## src/rtl/fetch_pkg.sv

```systemverilog
// fetch_pkg: shared defaults, queue entry layout and FSM state encoding for the fetch queue.
package fetch_pkg;
  localparam int FQ_DEPTH = 4;
  localparam logic [63:0] FQ_RESET_PC = 64'h0;
  typedef struct packed {
    logic [63:0] pc;
    logic [31:0] inst;
  } fq_entry_t;
  typedef enum logic {BOOT, RUN} fq_state_t;
endpackage

```

## src/rtl/fetch_fifo.sv

```systemverilog
// fetch_fifo: circular instruction buffer with push, pop, flush-clear and occupancy count.
module fetch_fifo
  import fetch_pkg::*;
#(
  parameter int DEPTH = FQ_DEPTH
) (
  input  logic                     clk,
  input  logic                     rst_n,
  input  logic                     push_i,
  input  logic                     pop_i,
  input  logic                     clear_i,
  input  logic [63:0]              pc_i,
  input  logic [31:0]              inst_i,
  output logic [63:0]              pc_o,
  output logic [31:0]              inst_o,
  output logic [$clog2(DEPTH):0]   count_o
);
  localparam int AW = $clog2(DEPTH);
  localparam int CW = AW + 1;
  fq_entry_t mem_q [DEPTH];
  logic [AW-1:0] head_q, head_d, tail_q, tail_d;
  logic [CW-1:0] count_q, count_d;
  always_comb begin
    head_d  = clear_i ? tail_q : head_q + AW'(pop_i);
    tail_d  = (push_i && !clear_i) ? tail_q + AW'(1) : tail_q;
    count_d = clear_i ? '0 : count_q + CW'(push_i) - CW'(pop_i);
  end
  // Storage is reset so the head outputs read zero straight out of reset.
  always_ff @(posedge clk or negedge rst_n) begin
    if (!rst_n) begin
      for (int i = 0; i < DEPTH; i++) mem_q[i] <= '0;
      head_q  <= '0;
      tail_q  <= '0;
      count_q <= '0;
    end else begin
      if (push_i && !clear_i) mem_q[tail_q] <= '{pc: pc_i, inst: inst_i};
      head_q  <= head_d;
      tail_q  <= tail_d;
      count_q <= count_d;
    end
  end
  assign pc_o    = mem_q[head_q].pc;
  assign inst_o  = mem_q[head_q].inst;
  assign count_o = count_q;
endmodule

```

## src/rtl/fetch_queue.sv

```systemverilog
// fetch_queue: credit-based instruction prefetcher feeding IF/ID through a small queue.
module fetch_queue
  import fetch_pkg::*;
#(
  parameter int          DEPTH    = FQ_DEPTH,
  parameter logic [63:0] RESET_PC = FQ_RESET_PC
) (
  input  logic        clk,
  input  logic        rst_n,
  input  logic        redirect_i,
  input  logic [63:0] redirect_pc_i,
  output logic        imem_req_o,
  output logic [63:0] imem_addr_o,
  input  logic [31:0] imem_rdata_i,
  output logic        dec_valid_o,
  input  logic        dec_ready_i,
  output logic [63:0] dec_pc_o,
  output logic [31:0] dec_inst_o
);
  localparam int CW = $clog2(DEPTH) + 1;
  fq_state_t state_q, state_d;
  logic [63:0] fpc_q, fpc_d, pend_pc_q, pend_pc_d;
  logic pend_q, pend_d, push, pop;
  logic [CW-1:0] count;
  // The in-flight request holds a slot, so a full queue never sees a push.
  always_comb begin
    imem_req_o = (state_q == RUN) && !redirect_i && ((count + CW'(pend_q)) < CW'(DEPTH));
    push       = pend_q && !redirect_i;
    pop        = dec_valid_o && dec_ready_i && !redirect_i;
    state_d    = RUN;
    fpc_d      = redirect_i ? redirect_pc_i : imem_req_o ? fpc_q + 64'd4 : fpc_q;
    pend_d     = imem_req_o;
    pend_pc_d  = imem_req_o ? fpc_q : pend_pc_q;
  end
  always_ff @(posedge clk or negedge rst_n) begin
    if (!rst_n) begin
      state_q   <= BOOT;
      fpc_q     <= RESET_PC;
      pend_q    <= 1'b0;
      pend_pc_q <= '0;
    end else begin
      state_q   <= state_d;
      fpc_q     <= fpc_d;
      pend_q    <= pend_d;
      pend_pc_q <= pend_pc_d;
    end
  end
  fetch_fifo #(.DEPTH(DEPTH)) u_fifo (
    .clk     (clk),
    .rst_n   (rst_n),
    .push_i  (push),
    .pop_i   (pop),
    .clear_i (redirect_i),
    .pc_i    (pend_pc_q),
    .inst_i  (imem_rdata_i),
    .pc_o    (dec_pc_o),
    .inst_o  (dec_inst_o),
    .count_o (count)
  );
  assign dec_valid_o = count != '0;
  assign imem_addr_o = fpc_q;
endmodule
```

## config.mk

```make
export PLATFORM = ihp-sg13g2
export DESIGN_NAME = fetch_queue
export DESIGN_NICKNAME = d
export VERILOG_FILES = /design/src/rtl/fetch_pkg.sv /design/src/rtl/fetch_fifo.sv /design/src/rtl/fetch_queue.sv
export SDC_FILE = /design/constraint.sdc
export NUM_CORES = 1
export LEC_CHECK = 0
export BUFFER_PORTS_ARGS = -buffer_cell sg13g2_buf_2
export CORE_MARGIN = 20
export CORE_UTILIZATION = 60
export DETAILED_ROUTE_END_ITERATION = 8
export GPL_TIMING_DRIVEN = 0
export PLACE_DENSITY = 0.85
export SYNTH_ARGS = -nofsm -noshare
export SYNTH_HDL_FRONTEND = slang
export SYNTH_HIERARCHICAL = 1
export SYNTH_SLANG_ARGS = --single-unit
```

## constraint.sdc

```tcl
create_clock -name clk -period 4.9 [get_ports clk]
set_clock_uncertainty 0.15 [all_clocks]
set_input_delay 0.49 -clock clk [delete_from_list [all_inputs] [get_ports clk]]
set_output_delay 0.49 -clock clk [all_outputs]
set_load 0.02 [all_outputs]
```

==> flow_summary.rst, run 1 <==
.. list-table::
   :header-rows: 1

   * - Metric
     - Value
   * - Run status
     - finished with violations
   * - Violations in the final reports
     - max-fanout violations
   * - Per-cell routed wire length
     - 43.04 um
   * - Number of instances in the synthesized netlist
     - 1548
   * - Clock buffers created by TritonCTS
     - 83
   * - Critical path fanouts, max
     - 8
   * - Detailed Place HPWL
     - 67240 um
   * - Total area of multi-input combinational cells
     - 15520 um^2
   * - Most Frequent Cell on Critical Path
     - sg13g2_buf_1
   * - Starting utilization of the core area
     - 61.53%
   * - Overall die width
     - 307.2 um
   * - Number of antenna repair diodes
     - 0
   * - Critical path start-end classification
     - in2reg
   * - Setup slack of the critical path after layout
     - 1462 ps
   * - Highest metal layer with signal wires
     - Metal5
   * - Number of setup violations in the final report
     - 0
   * - Total length of routed wires
     - 89910 um
   * - Series of cell instances along the critical path
     - buf_2 > buf_1 > buf_1 > buf_1 > buf_1 > buf_1 > buf_1 > nor2b_1 > nand3b_1 > nor2_2 > buf_8 > buf_16 > buf_1 > buf_16 > buf_1 > mux2_1
   * - Critical Path Start Type
     - primary input
   * - Pwr per Cell Area
     - 321.2 nW/um^2
   * - Combinational family with the most area after synthesis
     - multiplexers
   * - Global route overflow
     - 0
   * - Total DRC errors in the routed layout
     - 0
   * - Vias in the first global route
     - 16220
   * - Initial DRT Pass Iterations
     - 4
   * - Count of buffers inserted at the top-level ports
     - 261
   * - Top flip-flop cell by instance count after synthesis
     - sg13g2_dfrbpq_1
   * - Slew margin rel.
     - 77.07%
   * - Post-CTS setup repair buffer count
     - 0
   * - Initial drt markers
     - 778
   * - Pins over their fanout limit
     - 1
   * - Placeable core region
     - 69610 um^2
   * - Most area-consuming cells after synthesis
     - sg13g2_dfrbpq_1 (60%), sg13g2_mux2_1 (19%), sg13g2_mux4_1 (8.5%), sg13g2_buf_8 (1.4%), sg13g2_nand2_1 (1.4%)
   * - Share of final-layout standard cells stronger than drive strength 1
     - 21.97%
   * - Metal3 routed WL
     - 40170 um
   * - Number of distinct library cells after synthesis
     - 34
   * - Synth Register Bits
     - 521
   * - Flip-flop and latch area
     - 25520 um^2
   * - Tcrit/Tclk final
     - 70.16%
   * - Area post-placement
     - 46510 um^2
   * - Later-pin clock latency in the skew report
     - 420 ps
   * - Post-synthesis instance area
     - 42830 um^2
   * - Initial antenna violation count
     - 0
   * - RePlAce Congestion
     - 0.5494
   * - Post-layout utilization of the core
     - 73.19%
   * - Residual antenna-violating net count after detailed routing
     - 0
   * - Lkg Pwr
     - 1.647 uW
   * - Largest stage delay on the critical path
     - 440 ps
   * - Slowest stage cell, crit path
     - sg13g2_buf_1
   * - Portion of netlist area occupied by mux cells
     - 27.76%
   * - Area share of the largest cell type after synthesis
     - 59.59%
   * - All-layer global routing usage
     - 12.23%
   * - Non-Filler Cell Area, Final
     - 50940 um^2
   * - Post-CTS Resized
     - 0
   * - Final worst path period need
     - 3438 ps
   * - Max-capacitance violation count
     - 0
   * - Xor/xnor share of the synthesized area
     - 2.237%
   * - Layout overhead on the synthesized area
     - 18.94%
   * - Arrival time at the worst endpoint
     - 3580 ps
   * - Mean cell area of the mapped netlist
     - 27.67 um^2
   * - TritonCTS Sinks
     - 521
   * - Final hold viol count
     - 0
   * - Wire length on Metal2
     - 47460 um
   * - Buffer type at the clock tree root
     - sg13g2_buf_8
   * - Post-synthesis net count
     - 1648
   * - Worst voltage drop across the vdd grid
     - 0.003722 V
   * - Area leader, netlist
     - sg13g2_dfrbpq_1
   * - Measured slew at the worst slew-check pin
     - 575.1 ps
   * - Place WS
     - 1058 ps
   * - Area enclosed by the die boundary
     - 94360 um^2
   * - Deepest level of the CTS H-tree
     - 4
   * - Number of warnings printed during yosys synthesis
     - 4
   * - Share of the yosys chip area belonging to registers
     - 59.59%
   * - Nets
     - 2175
   * - TritonCTS clock tree
     - done
   * - # IOs
     - 262
   * - Fill cell total of the finished layout
     - 2527
   * - Pin count of the biggest net entering global routing
     - 17
   * - Worst-case hold slack
     - 93.40 ps
   * - Endpoint required time on the critical path
     - 5040 ps
   * - Max Clk Rate
     - 0.2909 GHz
   * - Wire length of the first global-routing pass
     - 132600 um
   * - Hold Buf Count CTS
     - 0
   * - Setup repair after global routing missed its margin
     - false
   * - Vias
     - 15060
   * - Compound-Gate Fraction of Synth Area
     - 1.503%
   * - Vias per Instance
     - 7.210
   * - Standard-cell rows
     - 69
   * - Clk pin slew, worst setup/hold paths
     - 20 ps
   * - Die Ht
     - 307.2 um
   * - Capturing element type of the critical path
     - flip-flop
   * - Well tap count
     - 0
   * - Final total power
     - 16360 uW
   * - Min-Delay Path Class
     - in2reg
   * - Simple-gate portion of the synthesized area
     - 4.740%
   * - Detailed-routed wire length on Metal4
     - 2199 um
   * - Clk buf depth
     - 3
   * - Count of pins over their slew limit
     - 0
-- synth_stat cells (2+ instances only) --
master and n:
sg13g2_dfrbpq_1 521, sg13g2_mux2_1 446, sg13g2_mux4_1 96, sg13g2_nand2_1 82, sg13g2_o21ai_1 65, sg13g2_buf_1 39, sg13g2_xor2_1 39, sg13g2_nand3_1 29
sg13g2_xnor2_1 27, sg13g2_buf_8 26, sg13g2_buf_4 25, sg13g2_nand4_1 25, sg13g2_buf_2 22, sg13g2_nor2_1 13, sg13g2_nor3_1 10, sg13g2_inv_1 9
sg13g2_nor2b_1 9, sg13g2_and2_1 7, sg13g2_and4_1 7, sg13g2_mux2_2 7, sg13g2_nor4_1 7, sg13g2_and3_1 6, sg13g2_buf_16 6, sg13g2_nor4_2 6
sg13g2_a22oi_1 5, sg13g2_nor3_2 4, sg13g2_and4_2 2, sg13g2_nand3b_1 2
-- power breakdown --
group / internal (uW) / switching [uW] / total (uW)
sequential: 7960 / 652 / 8610
clock: 2890 / 1330 / 4220
combinational: 2040 / 1490 / 3530
-- critical path: cells and delay by family --
kind | cells | cell delay (ps)
simple gates | 3 | 530
mux | 1 | 230
buf+inv | 12 | 2290
-- placed cells by master (no fill, tap or decap), types with 27 or more instances in the layout --
cell type	Yosys	layout
sg13g2_buf_1	39	220
sg13g2_buf_16	6	103
sg13g2_buf_2	22	283
sg13g2_buf_8	26	27
sg13g2_dfrbpq_1	521	521
sg13g2_mux2_1	446	446
sg13g2_mux4_1	96	96
sg13g2_nand2_1	82	82
sg13g2_nand3_1	29	29
sg13g2_o21ai_1	65	65
sg13g2_xnor2_1	27	27
sg13g2_xor2_1	39	39
-- path summary, 6_finish.rpt --
check | from | endpoint | slack [ps] | cells after the start
setup / recovery | redirect_i | u_fifo/mem_q[250] | 1460 | 16
hold / removal | redirect_pc_i[31] | imem_addr_o[31] | 90 | 3
setup reg to reg | pend_q | u_fifo/mem_q[250] | 2580 | 9
hold reg to reg | u_fifo/mem_q[274] | u_fifo/mem_q[274] | 160 | 1
max in group asynchronous | rst_n | u_fifo/mem_q[289] | 2850 | 8
min in group asynchronous | rst_n | u_fifo/mem_q[92] | 490 | 3
-- through the flow --
step                TNS, ps  instances
floorplan                 0       1548
global placement    -914350       1809
detailed placement        0       1990
CTS                       0       2089
global route              0       2089
finish                    0       2089
-- routing by layer --
| layer | GRT usage (%) | up-vias |
|---|---|---|
| Metal4 | 0.4670 | 11 |
| Metal5 | 0 | - |
| Metal1 | - | 7260 |
| Metal3 | 19.41 | 294 |
| Metal2 | 30.19 | 7496 |
-- final cells by class --
class	instances	share of cell area [%]
tie	1	0.01425
clock inverter	1	0.01068
clock buffer	98	8.683
sequential	521	50.10
multi-input combinational	899	30.47
buffer	118	3.398
inverter	9	0.09616
timing repair buffer	442	7.227
-- sequential cells by signal, summed over array words and instances, names as in the netlist --
signal          count
pend_q              1
u_fifo/head_q       2
state_q             1
u_fifo/mem_q      384
u_fifo/count_o      3
imem_addr_o        64
pend_pc_q          64
u_fifo/tail_q       2
-- kinds of logic (layout without fill, tap and decap cells) --
logic type                Yosys count  count (layout)
xor gates and xnor gates           66              66
DFF                               521             521
AOI/OAI and AO/OA                  70              70
and+or+nand+nor                   214             214
buffers and inverters             127             668
other                               1               1
muxes                             549             549
(Power assumes the default switching activity.)
==> inputs of run 2 (changes only) <==
--- a/config.mk
+++ b/config.mk
@@ -7,10 +7,10 @@
 export LEC_CHECK = 0
 export BUFFER_PORTS_ARGS = -buffer_cell sg13g2_buf_2
 export CORE_MARGIN = 20
-export CORE_UTILIZATION = 60
+export CORE_UTILIZATION = 53
 export DETAILED_ROUTE_END_ITERATION = 8
 export GPL_TIMING_DRIVEN = 0
-export PLACE_DENSITY = 0.85
+export PLACE_DENSITY = 0.8
 export SYNTH_ARGS = -nofsm -noshare
 export SYNTH_HDL_FRONTEND = slang
 export SYNTH_HIERARCHICAL = 1
==> constraint.sdc (replaced) <==
create_clock -name clk -period 2.9 [get_ports clk]
set_clock_uncertainty 0.15 [all_clocks]
set_input_delay 0.29 -clock clk [delete_from_list [all_inputs] [get_ports clk]]
set_output_delay 0.29 -clock clk [all_outputs]
set_load 0.02 [all_outputs]
==> flow_summary.rst, run 2 (synthesis results as in run 1) <==
.. list-table::
   :header-rows: 1

   * - Metric
     - Value
   * - All-layer global routing usage
     - 11.26%
   * - Min-Delay Path Class
     - in2reg
   * - Setup repair after global routing missed its margin
     - false
   * - Arrival time at the worst endpoint
     - 2800 ps
   * - Tcrit/Tclk final
     - 94.94%
   * - Lkg Pwr
     - 2.189 uW
   * - Number of setup violations in the final report
     - 0
   * - Most frequent standard cell in the layout excluding fill and tap cells
     - sg13g2_dfrbpq_1
   * - Register with the most flip-flops
     - u_fifo/mem_q
   * - Layout overhead on the synthesized area
     - 22.47%
   * - Setup slack of the critical path after layout
     - 146.6 ps
   * - Total DRC errors in the routed layout
     - 0
   * - Detailed Place HPWL
     - 67980 um
   * - Initial antenna violation count
     - 0
   * - Number of flip-flops in the largest register
     - 384
   * - Clk pin slew, worst setup/hold paths
     - 20 ps
   * - TritonCTS clock tree
     - done
   * - Slew margin rel.
     - 79.31%
   * - Overall die width
     - 324.3 um
   * - Critical path start-end classification
     - in2reg
   * - Initial drt markers
     - 787
   * - Standard-cell rows
     - 74
   * - Worst-case hold slack
     - 44.41 ps
   * - Clock buffers created by TritonCTS
     - 83
   * - Well tap count
     - 0
   * - Count of buffers inserted at the top-level ports
     - 261
   * - Die Ht
     - 324.3 um
   * - Leading cell types in the layout, fill and taps excluded
     - sg13g2_dfrbpq_1 (521), sg13g2_mux2_1 (446), sg13g2_buf_2 (300)
   * - Share of final-layout standard cells stronger than drive strength 1
     - 21.93%
   * - Buffer type at the clock tree root
     - sg13g2_buf_16
   * - Critical path fanouts, max
     - 8
   * - Final hold viol count
     - 0
   * - Worst voltage drop across the vdd grid
     - 0.02523 V
   * - Total length of routed wires
     - 92410 um
   * - RePlAce Congestion
     - 0.5703
   * - Placeable core region
     - 79350 um^2
   * - Fill cell total of the finished layout
     - 3211
   * - Nets
     - 2266
   * - Pwr per Cell Area
     - 529.2 nW/um^2
   * - Initial DRT Pass Iterations
     - 4
   * - Run status
     - finished with violations
   * - Max-capacitance violation count
     - 0
   * - Vias in the first global route
     - 16720
   * - Count of pins over their slew limit
     - 0
   * - TritonCTS Sinks
     - 521
   * - Per-cell routed wire length
     - 42.39 um
   * - Pins over their fanout limit
     - 1
   * - Later-pin clock latency in the skew report
     - 320 ps
   * - Final worst path period need
     - 2753 ps
   * - Pin count of the biggest net entering global routing
     - 17
   * - Vias per Instance
     - 7.079
   * - Measured slew at the worst slew-check pin
     - 518.7 ps
   * - Area enclosed by the die boundary
     - 105200 um^2
   * - Deepest level of the CTS H-tree
     - 4
   * - Wire length of the first global-routing pass
     - 136500 um
   * - Number of instances in the placed design
     - 1994
   * - Clk buf depth
     - 3
   * - # IOs
     - 262
   * - Global route overflow
     - 0
   * - Number of antenna repair diodes
     - 0
   * - Violations in the final reports
     - max-fanout violations
   * - Starting utilization of the core area
     - 53.98%
   * - Endpoint required time on the critical path
     - 2950 ps
   * - Residual antenna-violating net count after detailed routing
     - 0
   * - Critical Path Start Type
     - primary input
   * - Max Clk Rate
     - 0.3632 GHz
   * - Capturing element type of the critical path
     - flip-flop
   * - Vias
     - 15430
   * - Number of standard cells in the layout, taps in and fillers out
     - 2180
   * - Place WS
     - -737.0 ps
-- run 2: cell types whose count changed in the layout (fill, tap and decap cells not counted), sizes merged --
| cell | previous run | this run |
|---|---|---|
| buf | 658 | 662 |
| dlygate4sd3 | 0 | 87 |
-- run 2: per-stage QoR --
| step | setup TNS, ps | power (uW) | utilization (%) | area [um^2] |
|---|---|---|---|---|
| detailed placement | -93400 | 20530 | 58.65 | 46540 |
| global placement | -1886010 | 20420 | 56.96 | 45200 |
| global route | 0 | 28560 | 66.11 | 52460 |
| finish | 0 | 27760 | 66.11 | 52460 |
| CTS | 0 | 27800 | 66.07 | 52430 |
| floorplan | 0 | 18310 | - | 42830 |
-- run 2: critical path: stages --
cell and delay [ps]:
sg13g2_buf_2 90, sg13g2_buf_1 80, sg13g2_buf_1 140, sg13g2_buf_1 140, sg13g2_buf_2 180, sg13g2_buf_1 150
sg13g2_buf_1 240, sg13g2_nor2b_2 170, sg13g2_nand2b_2 140, sg13g2_nor3_2 90, sg13g2_buf_4 160, sg13g2_buf_8 100
sg13g2_buf_2 210, sg13g2_buf_8 140, sg13g2_buf_1 240, sg13g2_mux2_1 220
-- run 2: timing repair --
item,in CTS,in global routing
hold endpoints to repair,152,0
resized for setup,5,15
setup buffers,0,0
cloned,0,0
hold buffers,87,0
endpoints found under the setup margin,128,120
-- run 2: worst paths after layout --
path | from | end | slack, ps | cells past startpoint
max | redirect_i | u_fifo/mem_q[347] | 150 | 16
min | imem_rdata_i[2] | u_fifo/mem_q[2] | 40 | 2
min reg2reg | u_fifo/mem_q[235] | u_fifo/mem_q[235] | 160 | 1
min in group asynchronous | rst_n | u_fifo/mem_q[319] | 570 | 3
max reg2reg | u_fifo/count_o[0] | pend_pc_q[31] | 640 | 8
max in group asynchronous | rst_n | u_fifo/mem_q[139] | 1260 | 6
-- run 2: report_power, final --
part / internal [uW] / total [uW] / switching (uW)
Combinational: 3510 / 6050 / 2540
Sequential: 13500 / 14500 / 1080
Clock: 4900 / 7170 / 2270
Total: 21900 / 27800 / 5890
-- run 2: cell type report --
cell class                 count  area (um^2)  area share (%)
timing repair buffer         533         5169           9.854
clock buffer                  98         4445           8.474
buffer                       118         1731           3.300
sequential                   521        25520           48.66
clock inverter                 1        5.443         0.01038
multi-input combinational    899        15530           29.60
inverter                       9        48.99         0.09339
tie                            1        7.258         0.01384
-- run 2: layer usage --
metal | wire (um) | vias to the layer above | GRT usage [%] | share of wire [%]
Metal1 | - | 7443 | - | -
Metal2 | 48750 | 7725 | 27.66 | 53
Metal3 | 41490 | 262 | 17.98 | 45
Metal4 | 2170 | 2 | 0.3900 | 2.3
Metal5 | 2 | - | 0 | 0.0022
